## src/rtl/bitty_fetch_if.sv

```systemverilog
// Fetch-stage bus: program-memory read port plus the instruction handshake to the core.
// The fetch stage is the master; memory and core sit on the slave side.
interface bitty_fetch_if #(
   parameter int ADDR_W = 8
);
   logic              mem_rd_en;
   logic [ADDR_W-1:0] mem_addr;
   logic [15:0]       mem_rdata;
   logic              mem_rvalid;
   logic [15:0]       d_instr;
   logic              run;
   logic              done;

   modport master (
      output mem_rd_en, mem_addr, d_instr, run,
      input  mem_rdata, mem_rvalid, done
   );

   modport slave (
      input  mem_rd_en, mem_addr, d_instr, run,
      output mem_rdata, mem_rvalid, done
   );
endinterface

```

## src/rtl/bitty_fetch.sv

```systemverilog
// Instruction-fetch stage for the bitty core: fetch, issue, wait for done, advance pc.
// Stops on the HALT word or when the per-transaction watchdog expires.
module bitty_fetch #(
   parameter int          ADDR_W     = 8,
   parameter int          START_ADDR = 0,
   parameter logic [15:0] HALT_INSTR = 16'hFFFF,
   parameter int          TIMEOUT    = 255
) (
   input  logic              clk,
   input  logic              reset,
   input  logic              start,
   bitty_fetch_if.master     bus,
   output logic [ADDR_W-1:0] pc,
   output logic              busy,
   output logic              halted,
   output logic              error,
   output logic [15:0]       instr_count
);

   localparam int WD_W = (TIMEOUT < 1) ? 1 : $clog2(TIMEOUT + 1);

   typedef enum logic [2:0] {
      IDLE,
      REQ,
      WAIT_MEM,
      ISSUE,
      WAIT_EXEC,
      HALT
   } state_t;

   state_t            state_q, state_d;
   logic [ADDR_W-1:0] pc_q, pc_d;
   logic [15:0]       d_instr_q, d_instr_d;
   logic [15:0]       count_q, count_d;
   logic              error_q, error_d;
   logic [WD_W-1:0]   wd_q, wd_d;
   logic              run_q, run_d;
   logic              rd_en_q, rd_en_d;

   always_comb begin
      state_d   = state_q;
      pc_d      = pc_q;
      d_instr_d = d_instr_q;
      count_d   = count_q;
      error_d   = error_q;
      wd_d      = wd_q;

      case (state_q)
         IDLE, HALT: begin
            if (start) begin
               pc_d    = ADDR_W'(START_ADDR);
               count_d = '0;
               error_d = 1'b0;
               state_d = REQ;
            end
         end
         REQ: begin
            wd_d    = '0;
            state_d = WAIT_MEM;
         end
         WAIT_MEM: begin
            // A valid response wins over a watchdog expiring in the same cycle.
            if (bus.mem_rvalid) begin
               if (bus.mem_rdata == HALT_INSTR) begin
                  state_d = HALT;
               end else begin
                  d_instr_d = bus.mem_rdata;
                  state_d   = ISSUE;
               end
            end else if (wd_q == WD_W'(TIMEOUT)) begin
               error_d = 1'b1;
               state_d = HALT;
            end else begin
               wd_d = wd_q + 1'b1;
            end
         end
         ISSUE: begin
            wd_d    = '0;
            state_d = WAIT_EXEC;
         end
         WAIT_EXEC: begin
            if (bus.done) begin
               pc_d = pc_q + 1'b1;
               if (count_q != 16'hFFFF) begin
                  count_d = count_q + 16'd1;
               end
               state_d = REQ;
            end else if (wd_q == WD_W'(TIMEOUT)) begin
               error_d = 1'b1;
               state_d = HALT;
            end else begin
               wd_d = wd_q + 1'b1;
            end
         end
         default: state_d = IDLE;
      endcase

      // Strobes are registered from the next state so they line up with REQ/ISSUE.
      run_d   = (state_d == ISSUE);
      rd_en_d = (state_d == REQ);
   end

   always_ff @(posedge clk or posedge reset) begin
      if (reset) begin
         state_q   <= IDLE;
         pc_q      <= ADDR_W'(START_ADDR);
         d_instr_q <= '0;
         count_q   <= '0;
         error_q   <= 1'b0;
         wd_q      <= '0;
         run_q     <= 1'b0;
         rd_en_q   <= 1'b0;
      end else begin
         state_q   <= state_d;
         pc_q      <= pc_d;
         d_instr_q <= d_instr_d;
         count_q   <= count_d;
         error_q   <= error_d;
         wd_q      <= wd_d;
         run_q     <= run_d;
         rd_en_q   <= rd_en_d;
      end
   end

   assign bus.mem_rd_en = rd_en_q;
   assign bus.mem_addr  = pc_q;
   assign bus.d_instr   = d_instr_q;
   assign bus.run       = run_q;

   assign pc          = pc_q;
   assign busy        = (state_q != IDLE) && (state_q != HALT);
   assign halted      = (state_q == HALT);
   assign error       = error_q;
   assign instr_count = count_q;

endmodule

```

## src/flat_wrapper.sv

```systemverilog
// flat-port wrapper written by rule: the top's interface ports become plain ports
module bitty_fetch_flat 
#(
   parameter int          ADDR_W     = 8,
   parameter int          START_ADDR = 0,
   parameter logic [15:0] HALT_INSTR = 16'hFFFF,
   parameter int          TIMEOUT    = 255
)
  (clk, reset, start, pc, busy, halted, error, instr_count, bus_mem_rd_en, bus_mem_addr, bus_d_instr, bus_run, bus_mem_rdata, bus_mem_rvalid, bus_done);
  bitty_fetch_if #(.ADDR_W(ADDR_W)) bus_i ();
  input  logic clk;
  input  logic reset;
  input  logic start;
  output logic [ADDR_W-1:0] pc;
  output logic busy;
  output logic halted;
  output logic error;
  output logic [15:0] instr_count;
  output wire logic [$bits(bus_i.mem_rd_en)-1:0] bus_mem_rd_en;
  output wire logic [$bits(bus_i.mem_addr)-1:0] bus_mem_addr;
  output wire logic [$bits(bus_i.d_instr)-1:0] bus_d_instr;
  output wire logic [$bits(bus_i.run)-1:0] bus_run;
  input wire logic [$bits(bus_i.mem_rdata)-1:0] bus_mem_rdata;
  input wire logic [$bits(bus_i.mem_rvalid)-1:0] bus_mem_rvalid;
  input wire logic [$bits(bus_i.done)-1:0] bus_done;
  assign bus_mem_rd_en = bus_i.mem_rd_en;
  assign bus_mem_addr = bus_i.mem_addr;
  assign bus_d_instr = bus_i.d_instr;
  assign bus_run = bus_i.run;
  assign bus_i.mem_rdata = bus_mem_rdata;
  assign bus_i.mem_rvalid = bus_mem_rvalid;
  assign bus_i.done = bus_done;
  bitty_fetch #(.ADDR_W(ADDR_W), .START_ADDR(START_ADDR), .HALT_INSTR(HALT_INSTR), .TIMEOUT(TIMEOUT)) u_core (.clk(clk), .reset(reset), .start(start), .bus(bus_i), .pc(pc), .busy(busy), .halted(halted), .error(error), .instr_count(instr_count));
endmodule
```

## config.mk

```make
export PLATFORM = asap7
export DESIGN_NAME = bitty_fetch_flat
export DESIGN_NICKNAME = d
export VERILOG_FILES = /design/src/rtl/bitty_fetch_if.sv /design/src/rtl/bitty_fetch.sv /design/src/flat_wrapper.sv
export SDC_FILE = /design/constraint.sdc
export NUM_CORES = 1
export LEC_CHECK = 0
export BUFFER_PORTS_ARGS = -buffer_cell BUFx3_ASAP7_75t_R
export CAP_MARGIN = 20
export CORE_UTILIZATION = 56
export CORNER = TC
export CTS_CLUSTER_DIAMETER = 30
export DETAILED_ROUTE_END_ITERATION = 8
export HOLD_SLACK_MARGIN = 5.0
export PLACE_DENSITY = 0.8
export SYNTH_ARGS = -nofsm -noshare
export SYNTH_HDL_FRONTEND = slang
export SYNTH_SLANG_ARGS = --single-unit
```

## constraint.sdc

```tcl
# times in ps, capacitances in fF
create_clock -name clk -period 390 [get_ports clk]
set_clock_uncertainty 20 [all_clocks]
set_input_delay 19.5 -clock clk [delete_from_list [all_inputs] [get_ports clk]]
set_output_delay 19.5 -clock clk [all_outputs]
set_load 3 [all_outputs]
```

After elaboration in Yosys (flattened, before gate mapping)
Index checks and enable logic that the tools add are counted.
- bits in registers: 54
- bits of input ports: 21
- logic and storage cells: 63
- $add $sub $neg: 3
- equal/unequal tests: 16
- muxes and demuxes: 22
- bitwise operators: 1
- reductions and logical operators: 13
- operators with widths (cell ; number):
    2-to-1 mux 16 bit ; 3
    2-to-1 mux 8 bit ; 5
    case mux 16 bit (2 select lines) ; 1
    case mux 8 bit (3 select lines) ; 1
    adder 16 x 1 -> 16 bit (second input constant) ; 1
    adder 8 x 1 -> 8 bit (second input constant) ; 2
    equality test 16 bit (second input constant) ; 1
    inequality test 16 bit (second input constant) ; 1
    case mux 8 bit (2 select lines) ; 1
    2-to-1 mux 3 bit ; 5
    case mux 3 bit (5 select lines) ; 1
    equality test 3 x 2 -> 1 bit (second input constant) ; 3
    AND reduction 3 bit ; 3
    nonzero test 3 bit ; 3
    equality test 8 bit (second input constant) ; 1
    inequality test 2 bit (second input constant) ; 4
    AND reduction 4 bit ; 2
    equality test 3 x 1 -> 1 bit (second input constant) ; 2
    equality test 3 bit (second input constant) ; 2
    2-to-1 mux 1 bit ; 4
    OR reduction 2 bit ; 2
    logical NOT 3 bit ; 1
    inequality test 3 bit (second input constant) ; 1
    case mux 1 bit (3 select lines) ; 1
    other kinds (4) ; 4

Logic depth before layout (Yosys ltp)
Gate-level depths: netlist of the first run.
- depth after elaboration: 5
- mapped depth: 8

Worst setup path after synthesis of the first run
Ideal clock, no wire load.
- path kind: register -> register
- from: register u_core.count_q[3], in the netlist u_core.instr_count[3]
- to: register u_core.count_q[14], in the netlist u_core.instr_count[14]
- setup time: 28.0 ps
- data arrival time: 298.2 ps
- required time: 342.0 ps
- setup slack: 43.8 ps
- cell stages (with the launch flop): 9
- clock period less this slack: 346.2 ps
- cells stage by stage: DFFASRHQNx1 > BUFx6f > OR5x1 > BUFx6f > OR4x1 > OR2x2 > BUFx6f > OA211x2 > OAI22x1
- word-level cells in the longest chain between the ends: 4
- elaborated cells between the ends (all ways): 7
- those cells by class: 1 x add/sub; 2 x eq/ne; 3 x mux; 1 x reduce/logical
- ends and longest elaborated chain (item ; RTL line ; RTL):
    start, declared ; bitty_fetch.sv:34 ; logic [15:0] count_q, count_d;
    start signal, assigned ; bitty_fetch.sv:117 ; count_q <= count_d;
    adder 16 x 1 -> 16 bit ; bitty_fetch.sv:85 ; count_d = count_q + 16'd1;
    2-to-1 mux 16 bit ; bitty_fetch.sv:84 ; if (count_q != 16'hFFFF) begin
    2-to-1 mux 16 bit ; bitty_fetch.sv:82 ; if (bus.done) begin
    case mux 16 bit (2 select lines) ; bitty_fetch.sv:48 ; case (state_q)
Parallel ways exist; a longest one is shown, timed or not. The select of a mux whose other input is x is not followed.
A chain may end at the register's enable or synchronous reset.

Worst setup path in the final report of the first run
- from: register u_core.state_q[2]
- to: register u_core.count_q[8], in the netlist u_core.instr_count[8]
- word-level cells in the longest chain between the ends: 4
- elaborated cells between the ends (all ways): 10
- those cells by class: 5 x eq/ne; 1 x mux; 4 x reduce/logical
- ends and longest elaborated chain (item ; RTL line ; RTL):
    start, declared ; bitty_fetch.sv:31 ; state_t state_q, state_d;
    start signal, assigned ; bitty_fetch.sv:114 ; state_q <= state_d;
    equality test 3 bit or logical NOT 3 bit (tied branches) ; bitty_fetch.sv:48 ;
    OR reduction 2 bit ; bitty_fetch.sv:48 ;
    inequality test 2 bit (no line) or nonzero test 2 bit (tied branches) ; -- ;
    AND reduction 4 bit (no line) ; -- ;
Parallel ways exist; a longest one is shown, timed or not.

==> impl_metrics.py, run 1 <==
metrics = {
    "floorplan": {
        "die_h_um": 11.0,
        "core_um2": 79.9,
        "die_x_um": 11.0,
        "io_pins": 74,
        "die_area_um2": 121,
        "initial_core_util_pct": 56.8,
        "fp-row-count": 33,
    },
    "logic_synthesis": {
        "synth_top_area_cell": "DFFASRHQNx1",
        "ys_seq_area_share_pct": 45.2,
        "synth.most_common_cell": "INVx1",
        "yosys_warnings": 1,
        "yosys-top-cells-area": "DFFASRHQNx1 (45%), INVx1 (5.8%), OA21x2 (4.7%)",
        "ys_async_sr_fraction_pct": 100,
        "netlist.area_leader.share_pct": 45.2,
        "synth_area_um2": 45.3,
        "synth_common_cells": "INVx1 (60), DFFASRHQNx1 (54), OR3x1 (23)",
        "syn-instance-count": 338,
        "ys_seq_elements": 54,
        "ys.flop_type": "DFFASRHQNx1",
        "synth.distinct_cells": 33,
        "avgSynthCellArea_um2": 0.134,
    },
    "layout": {
        "final_area_um2": 60.8,
        "nets": 549,
        "drive_above_1_share_pct": 39.7,
        "diodes": 0,
        "synthToLayoutAreaGrowth_pct": 34.1,
    },
    "critical_path": {
        "critPathCapture": "u_core.instr_count[8]",
        "crit_path_end_kind": "flip-flop",
        "critPathLaunchType": "flip-flop",
        "crit_start": "u_core.state_q[2]",
        "reg2regPathDepth": 6,
        "path_max_fanout": 15,
        "arrival_ps": 388,
        "critPathKind": "flip-flop to flip-flop",
        "r2r_start": "u_core.state_q[2]",
        "regToRegSetupSlack_ps": 22,
        "worstPathRequired_ps": 410,
        "timing.rr.end": "u_core.instr_count[8]",
    },
    "routing": {
        "drc": 0,
        "antenna_left": 0,
        "vias_per_cell": 6.49,
        "wirelength_um": 1050,
        "routedWlPerCell_um": 1.76,
        "drt_iter0_markers": 132,
        "dr_total_vias": 3859,
        "first_pass_iters": 4,
    },
    "timing": {
        "slew_viol_final": 0,
        "tns_ps": 0,
        "period_share_pct": 94.3,
        "min_period_ps": 368,
        "rsz0062_at_grt": "false",
        "max_freq_mhz": 2720,
        "slew_headroom_pct": 27.7,
        "worstMarginPinSlew_ps": 231,
        "hold_viol": 0,
        "setup_violations": 0,
    },
    "global_route": {
        "grt_max_degree": 55,
        "grt_use_total_pct": 10.7,
        "use_m3_pct": 23.8,
        "grt_overflow_total": 0,
        "grt_pass1_vias": 3700,
        "grt_busiest_layer": "M3",
        "grt_use_m2_pct": 21.5,
        "grt_pass1_wl_um": 1710,
        "gr-usage-m4_pct": 3.50,
    },
    "worst_hold_path": {
        "hold_path.class": "primary input to asynchronous set/reset pin",
    },
    "place": {
        "place_area_um2": 54.7,
        "dp_hpwl_um": 669,
        "io_buffers": 73,
        "place_congestion": 0.533,
    },
    "status": {
        "status": "finished clean",
    },
    "clock_tree": {
        "numCtsBuffers": 5,
        "cts_setup_buffers": 0,
        "htree_levels": 2,
        "ctsLongestPathBuffers": 2,
        "cts_root_buf": "BUFx2",
        "cts_resized": 0,
        "tritoncts": "built",
        "clkSinkCount": 54,
        "clk_latency_ps": 61,
        "cts.clk_slew.worst_paths_ps": 54,
    },
    "power": {
        "power_uw": 738,
        "p_leak_nw": 47.3,
        "p_per_area_nw_per_um2": 12100,
        "vdd_drop_max_v": 0.00459,
    },
    "job": {
        "max_cap_viol_count": 0,
    },
}
metal layers:
metal / wire, µm / vias to the layer above
M1: - / 1471
M2: 334 / 2057
M3: 557 / 279
M4: 114 / 52
M5: 39 / 0
M6: 0 / 0
M7: 0 / -
power by group:
part	total (mW)	internal (mW)	switching, mW
Combinational	0.430	0.206	0.224
Clock	0.0798	0.0250	0.0547
Sequential	0.228	0.186	0.0424
Total	0.738	0.417	0.321
cell type report:
class	instances	area [µm²]
Sequential cell	54	20.5
Multi-Input combinational cell	199	20.2
Fill cell	394	19.1
Timing Repair Buffer	154	12.4
Inverter	60	2.64
Tie cell	54	2.36
Tap cell	66	1.92
Clock buffer	6	0.539
Clock inverter	2	0.204
critical path, cell delays in order (launching register included):
cell and delay [ps]:
DFFASRHQNx1 95, NAND2x1 24, OA211x2 31, OR3x1 38
INVx1 57, OA211x2 67, OAI21x1 14
cell families after synthesis:
kind of cell,count (synthesis),synth area share (%)
AND/OR/NAND/NOR,122,25.2
buffers and inverters,84,10.1
AO/OA/AOI/OAI,75,18.7
flip-flops,54,45.2
XOR/XNOR,2,0.708
other,1,0.0965
layout by cell type (no fill, tap or decap), types with 2 or more instances in the layout:
cell type    synthesis  layout
AND4x1               7       7
AND5x1               4       4
OR2x2                4       4
OA211x2              7       7
OR5x1                7       7
AO221x1              3       3
OAI21x1             13      13
AND2x2              10      10
OR4x1               12      12
OR3x1               23      23
NOR2x1              16      16
AND3x1              17      17
AO22x1               2       2
DFFASRHQNx1         54      54
NAND2x1             19      19
OA21x2              21      21
BUFx3                0      81
INVx1               60      59
TIEHIx1              1      54
AOI21x1              8       8
BUFx2               21      78
AO32x1               4       4
AO21x1              12      12
worst min-delay path by stage:
stage / to / startpoint / slack (ps) / cells after the start
floorplan: u_core.bus.d_instr[0] / bus_mem_rdata[0] / 10 / 1
global placement: u_core.bus.d_instr[0] / bus_mem_rdata[0] / 26 / 2
detailed placement: u_core.bus.d_instr[0] / bus_mem_rdata[0] / 26 / 2
CTS: u_core.bus.d_instr[13] / reset / 6 / 3
global route: u_core.bus.d_instr[13] / reset / 5 / 3
finish: u_core.bus.d_instr[13] / reset / 3 / 3
metrics by stage:
stage                     worst slack [ps]  hold WS [ps]  utilization (%)  cells
after floorplan                       43.8          10.2                -    391
after global placement                38.8          26.1             68.5    514
after detailed placement              32.5          26.4             68.5    514
after CTS                             25.8          6.41             76.1    595
after global routing                  9.26          5.23             76.1    595
final                                 22.1          2.53             76.1    595
sequential cells by signal, indices dropped and copies added (netlist names):
signal	cells
u_core.bus.d_instr	16
u_core.bus.mem_addr	8
u_core.bus.mem_rd_en	1
u_core.bus.run	1
u_core.error	1
u_core.instr_count	16
u_core.state_q	3
u_core.wd_q	8
repair_timing:
item                                    CTS  global route
hold endpoints to repair                 82             0
endpoints found under the setup margin    0             0
hold buffers                             73             0
No activity file was read; power rests on OpenSTA's default activity.
==> run 2, diff against run 1 <==
--- a/config.mk
+++ b/config.mk
@@ -5,14 +5,15 @@
 export SDC_FILE = /design/constraint.sdc
 export NUM_CORES = 1
 export LEC_CHECK = 0
+export ABC_AREA = 1
 export BUFFER_PORTS_ARGS = -buffer_cell BUFx3_ASAP7_75t_R
 export CAP_MARGIN = 20
-export CORE_UTILIZATION = 56
+export CORE_UTILIZATION = 40
 export CORNER = TC
 export CTS_CLUSTER_DIAMETER = 30
 export DETAILED_ROUTE_END_ITERATION = 8
 export HOLD_SLACK_MARGIN = 5.0
-export PLACE_DENSITY = 0.8
+export PLACE_DENSITY = 0.6
 export SYNTH_ARGS = -nofsm -noshare
 export SYNTH_HDL_FRONTEND = slang
 export SYNTH_SLANG_ARGS = --single-unit
==> run 2 against run 1 <==
  * Non-clock buffer count fell by 9
  * Global-route usage fell by 3.4 points
  * Utilization fell by 23 points
  * Final cell count up 10%
  * Critical path depth rose by 2
==> impl_metrics.py, run 2 <==
metrics = {
    "critical_path": {
        "cp_num_buf_inv": 3,
        "crit_slowest_cell": "DFFASRHQNx1",
        "crit_path_end_kind": "flip-flop",
        "path_cells": "AND2x4, NAND2x2, INVx6, NAND3x1, INVx1, AOI21x1, INVx1, OAI21x1",
        "path_max_fanout": 12,
        "critPathKind": "flip-flop to flip-flop",
        "path_common_cell": "INVx1",
        "arrival_ps": 373,
        "cp_top_family": "buffers and inverters",
        "worstPathRequired_ps": 411,
        "critPathLaunchType": "flip-flop",
        "max_stage_delay_ps": 88,
    },
    "routing": {
        "wl_m2_um": 399,
        "drt_iter0_markers": 52,
        "routedWlPerCell_um": 1.52,
        "dr_wl_m3_um": 494,
        "wl_m4_um": 62,
        "first_pass_iters": 2,
        "dr_total_vias": 3755,
        "antenna_left": 0,
        "vias_per_cell": 5.72,
        "drc": 0,
        "wirelength_um": 996,
    },
    "timing": {
        "rsz0062_at_grt": "false",
        "slew_viol_final": 0,
        "min_period_ps": 352,
        "tns_ps": 0,
        "max_freq_mhz": 2840,
        "period_share_pct": 90.3,
        "slew_headroom_pct": 21.3,
        "hold_viol": 0,
        "worstMarginPinSlew_ps": 252,
        "setup_violations": 0,
    },
    "clock_tree": {
        "clk_latency_ps": 61,
        "hold_buffers": 59,
        "ctsLongestPathBuffers": 2,
        "cts.clk_slew.worst_paths_ps": 29,
        "cts_setup_buffers": 0,
        "clkSinkCount": 54,
        "cts_resized": 0,
        "numCtsBuffers": 5,
        "cts_root_buf": "BUFx4",
        "htree_levels": 2,
        "tritoncts": "built",
    },
    "place": {
        "dp.cells": 582,
        "place_congestion": 0.542,
        "dp_hpwl_um": 713,
        "io_buffers": 73,
    },
    "layout": {
        "layout_commonest_cell": "BUFx3",
        "diodes": 0,
        "fin_util_pct": 53.6,
        "finalNonFillerCells": 657,
        "final_cell_mix": "BUFx3 (78), BUFx2 (68), INVx1 (64)",
        "synthToLayoutAreaGrowth_pct": 32.0,
        "nets": 595,
        "drive_above_1_share_pct": 36.2,
    },
    "logic_synthesis": {
        "ys_seq_elements": 54,
        "synth_area_um2": 50.0,
        "syn-instance-count": 385,
        "synthSimpleGateAreaFrac_pct": 28.7,
        "synth_comb_area_leader": "simple AND/OR/NAND/NOR gates",
        "ys_seq_area_share_pct": 41.0,
        "synth.distinct_cells": 27,
        "yosys_warnings": 1,
        "yosys-top-cells-area": "DFFASRHQNx1 (41%), NAND2x1 (11%), OAI21x1 (8.4%)",
        "ys.flop_type": "DFFASRHQNx1",
        "synthXorXnorAreaFrac_pct": 3.85,
        "synth_top_area_cell": "DFFASRHQNx1",
        "synthAdderAreaFrac_pct": 0,
        "synth_compound_area_share_pct": 16.8,
        "synth.most_common_cell": "INVx1",
        "ys_async_sr_fraction_pct": 100,
        "avgSynthCellArea_um2": 0.130,
        "netlist.area_leader.share_pct": 41.0,
        "synth_common_cells": "INVx1 (65), NAND2x1 (60), DFFASRHQNx1 (54)",
    },
    "floorplan": {
        "initial_core_util_pct": 40.6,
        "io_pins": 74,
        "core_um2": 123,
        "die_x_um": 13.2,
        "fp-row-count": 41,
        "die_area_um2": 174,
        "die_h_um": 13.2,
    },
    "global_route": {
        "grt_overflow_total": 0,
        "grt_max_degree": 55,
        "grt_pass1_vias": 3683,
        "grt_pass1_wl_um": 1670,
        "grt_use_total_pct": 7.32,
    },
    "power": {
        "internal_power_uw": 408,
        "vdd_drop_max_v": 0.00444,
        "p_sw_uw": 317,
        "pwr-share-clk_pct": 13.6,
        "p_per_area_nw_per_um2": 11000,
        "p_leak_nw": 52.1,
        "combPwrFrac_pct": 56.1,
        "power_frac_seq_pct": 30.3,
        "swShare_pct": 43.7,
    },
    "job": {
        "max_cap_viol_count": 0,
    },
    "status": {
        "status": "finished clean",
    },
    "worst_hold_path": {
        "hold_path.class": "primary input to asynchronous set/reset pin",
    },
}
-- run 2: worst paths after layout --
path	slack, ps	from	cells after the start	end
worst max-delay path	38	u_core.state_q[0]	8	u_core.instr_count[8]
worst min-delay path	4	reset	3	u_core.bus.d_instr[4]
worst max register to register	38	u_core.state_q[0]	8	u_core.instr_count[8]
worst min register to register	51	u_core.bus.d_instr[9]	2	u_core.bus.d_instr[9]
max in group asynchronous	291	reset	3	u_core.bus.mem_addr[3]
min in group clk	7	bus_done	5	u_core.bus.mem_rd_en
-- run 2: worst reg2reg max path: stages (launching register included) --
cell	delay, ps
DFFASRHQNx1	88
AND2x4	35
NAND2x2	29
INVx6	22
NAND3x1	25
INVx1	15
AOI21x1	17
INVx1	54
OAI21x1	28
-- run 2: routing by layer --
metal	part of all wire, %	vias to the layer above	global-route usage [%]
M7	0	-	0
M6	0	0	0
M5	3.9	0	3.04
M4	6.2	42	2.34
M3	50	151	14.8
M2	40	2056	15.8
M1	-	1506	-
-- run 2: area by class of cell --
cell class,instances,area (µm²)
multi-input cells,241,24.7
repair buffers,145,11.7
inverters,73,3.38
flip-flops and latches,54,20.5
well taps,82,2.39
tie cells,54,2.36
fillers,713,57.2
clock buffers,8,0.962
-- run 2: per-stage QoR --
stage,worst slack (ps),hold WS [ps],power (mW),area [µm²]
after detailed placement,40.6,26.6,0.597,60.1
after CTS,37.0,5.10,0.729,65.4
after global routing,21.6,5.13,0.758,65.9
after floorplan,70.8,10.2,0.525,52.3
final,37.9,4.44,0.725,65.9
after global placement,47.2,26.2,0.595,60.1
-- run 2: power by group through the flow --
| stage | registers [mW] | logic [mW] | clock network, mW |
|---|---|---|---|
| floorplan | 0.218 | 0.307 | 0 |
| global placement | 0.224 | 0.371 | 0 |
| detailed placement | 0.224 | 0.373 | 0 |
| CTS | 0.220 | 0.407 | 0.101 |
| global route | 0.223 | 0.429 | 0.106 |
| finish | 0.220 | 0.407 | 0.0985 |
-- run 2: logic make-up (layout without fill, tap and decap cells) --
family                    count (synthesis)  in the layout
and+or+nand+nor                         150            150
buffers and inverters                    89            226
AOI/OAI and AO/OA                        79             79
DFF                                      54             54
xor gates and xnor gates                 12             12
other                                     1             54
==> run 3, diff against run 2 <==
--- a/config.mk
+++ b/config.mk
@@ -5,15 +5,13 @@
 export SDC_FILE = /design/constraint.sdc
 export NUM_CORES = 1
 export LEC_CHECK = 0
-export ABC_AREA = 1
 export BUFFER_PORTS_ARGS = -buffer_cell BUFx3_ASAP7_75t_R
 export CAP_MARGIN = 20
 export CORE_UTILIZATION = 40
 export CORNER = TC
 export CTS_CLUSTER_DIAMETER = 30
 export DETAILED_ROUTE_END_ITERATION = 8
-export HOLD_SLACK_MARGIN = 5.0
-export PLACE_DENSITY = 0.6
+export PLACE_DENSITY = 0.61
 export SYNTH_ARGS = -nofsm -noshare
 export SYNTH_HDL_FRONTEND = slang
 export SYNTH_SLANG_ARGS = --single-unit
==> run 3 against run 2 <==
  * Non-clock buffer count did not move
  * Clock power shrank 14%
  * Sequential share of layout area up 2.7 points
  * Register-to-register slack gained 4 ps
  * Setup slack gained 4.3 ps
  * Utilization is 0.83 points higher
  * Hold slack got worse by 0.26 ps
  * Critical path type unchanged
  * Combinational power is 4% higher
  * Sequential power is essentially flat
  * Wire length fell by 0.80%
  * Critical endpoint is now u_core.wd_q[3]
  * Final cell count shrank 9.0%
  * Largest power group unchanged
==> impl_metrics.py, run 3 (synthesis gave the netlist of run 1 again) <==
metrics = {
    "floorplan": {
        "fp-row-count": 39,
        "die_x_um": 12.6,
        "initial_core_util_pct": 40.7,
        "die_area_um2": 160,
        "core_um2": 111,
        "die_h_um": 12.6,
        "io_pins": 74,
    },
    "power": {
        "combPwrFrac_pct": 58.0,
        "p_per_area_nw_per_um2": 12100,
        "power_uw": 733,
        "p_sw_uw": 308,
        "power_frac_seq_pct": 30.4,
        "swShare_pct": 42.0,
        "p_leak_nw": 47.2,
        "vdd_drop_max_v": 0.00547,
        "internal_power_uw": 425,
        "pwr-share-clk_pct": 11.6,
    },
    "timing": {
        "min_period_ps": 348,
        "worstMarginPinSlew_ps": 235,
        "setup_violations": 0,
        "rsz0062_at_grt": "false",
        "slew_headroom_pct": 26.7,
        "slew_viol_final": 0,
        "hold_viol": 0,
        "tns_ps": 0,
        "max_freq_mhz": 2880,
        "period_share_pct": 89.2,
    },
    "critical_path": {
        "crit_slowest_cell": "DFFASRHQNx1",
        "max_stage_delay_ps": 85,
        "critPathLaunchType": "flip-flop",
        "critPathKind": "flip-flop to flip-flop",
        "worstPathRequired_ps": 416,
        "cp_top_family": "simple AND/OR/NAND/NOR gates",
        "arrival_ps": 374,
        "cp_num_buf_inv": 0,
        "path_cells": "OR4x1, OR5x1, NAND3x1, OR3x1, AND3x1",
        "crit_path_end_kind": "flip-flop",
        "path_max_fanout": 7,
    },
    "routing": {
        "wl_m2_um": 375,
        "antenna_left": 0,
        "drc": 0,
        "drt_iter0_markers": 94,
        "dr_wl_m3_um": 499,
        "wl_m4_um": 67,
        "vias_per_cell": 6.38,
        "wirelength_um": 988,
        "dr_total_vias": 3816,
        "first_pass_iters": 4,
        "routedWlPerCell_um": 1.65,
    },
    "clock_tree": {
        "clkSinkCount": 54,
        "cts_root_buf": "BUFx2",
        "cts_setup_buffers": 0,
        "ctsLongestPathBuffers": 2,
        "cts.clk_slew.worst_paths_ps": 47,
        "cts_resized": 0,
        "hold_buffers": 56,
        "clk_latency_ps": 60,
        "numCtsBuffers": 5,
        "tritoncts": "built",
        "htree_levels": 2,
    },
    "job": {
        "max_cap_viol_count": 0,
    },
    "layout": {
        "synthToLayoutAreaGrowth_pct": 33.7,
        "layout_commonest_cell": "BUFx3",
        "diodes": 0,
        "fillers": 641,
        "final_cell_mix": "BUFx3 (81), BUFx2 (69), INVx1 (59)",
        "drive_above_1_share_pct": 38.7,
        "nets": 540,
    },
    "global_route": {
        "grt_overflow_total": 0,
        "grt_pass1_vias": 3537,
        "grt_use_total_pct": 7.49,
        "grt_pass1_wl_um": 1620,
        "grt_max_degree": 55,
    },
    "place": {
        "place_congestion": 0.542,
        "dp_hpwl_um": 691,
        "io_buffers": 73,
    },
    "worst_hold_path": {
        "hold_path.class": "primary input to flip-flop",
    },
    "status": {
        "status": "finished clean",
    },
}
## run 3: cell count changes in the layout (fill, tap and decap cells not counted), moves of 9 or more
cell	change
OR4x1	+11
OAI21x1	-23
NAND2x1	-41
AND3x1	+9
XOR2x2	-10
NOR2x1	-27
OR3x1	+14
## run 3: power groups by stage
| stage | Sequential (mW) | Clock (mW) | Combinational [mW] |
|---|---|---|---|
| 6_report | 0.223 | 0.0852 | 0.425 |
| 3_3_place_gp | 0.226 | 0 | 0.385 |
| 3_5_place_dp | 0.227 | 0 | 0.387 |
| 4_1_cts | 0.223 | 0.0874 | 0.424 |
| 2_1_floorplan | 0.225 | 0 | 0.297 |
| 5_1_grt | 0.226 | 0.0923 | 0.445 |
## run 3: area by class of cell
class	count	area, µm²	share of cell area, %
Tap cell	78	2.27	3.75
Inverter	60	2.64	4.35
Sequential cell	54	20.5	33.8
Multi-Input combinational cell	199	20.2	33.4
Clock buffer	8	0.816	1.35
Tie cell	54	2.36	3.90
Timing Repair Buffer	145	11.8	19.5
## run 3: per-layer routing
layer | global-route usage (%) | share of wire (%) | vias to the layer above
M2 | 17.1 | 38 | 2117
M3 | 14.8 | 51 | 197
M7 | 0 | 0 | -
M5 | 2.80 | 4.6 | 0
M6 | 0 | 0 | 0
M4 | 2.00 | 6.8 | 49
M1 | - | - | 1453
## run 3: path summary, 6_finish.rpt
| path | start | end | slack [ps] | cells after the start |
|---|---|---|---|---|
| max | u_core.wd_q[1] | u_core.wd_q[3] | 42 | 5 |
| max in group asynchronous | reset | u_core.wd_q[4] | 297 | 3 |
| max reg2reg | u_core.wd_q[1] | u_core.wd_q[3] | 42 | 5 |
| min in group asynchronous | reset | u_core.bus.d_instr[14] | 8 | 3 |
| min | bus_mem_rdata[7] | u_core.bus.d_instr[7] | 4 | 5 |
| min reg2reg | u_core.wd_q[7] | u_core.wd_q[7] | 37 | 1 |
## run 3: metrics by stage
step | utilization, % | hold WS (ps) | setup WS, ps | instances | cell area [µm²]
floorplan | - | 10.2 | 43.8 | 391 | 47.6
global placement | 49.5 | 26.0 | 51.2 | 527 | 55.2
CTS | 53.9 | 1.23 | 43.0 | 591 | 60.1
global route | 54.4 | 0.150 | 32.0 | 598 | 60.6
detailed placement | 49.5 | 26.3 | 45.0 | 527 | 55.2
finish | 54.4 | 4.18 | 42.2 | 598 | 60.6
## run 3: tightest hold or removal path, delay by kind of cell
| kind | cells | cell delay, ps |
|---|---|---|
| AO/OA/AOI/OAI | 1 | 22 |
| buffers and inverters | 4 | 66 |
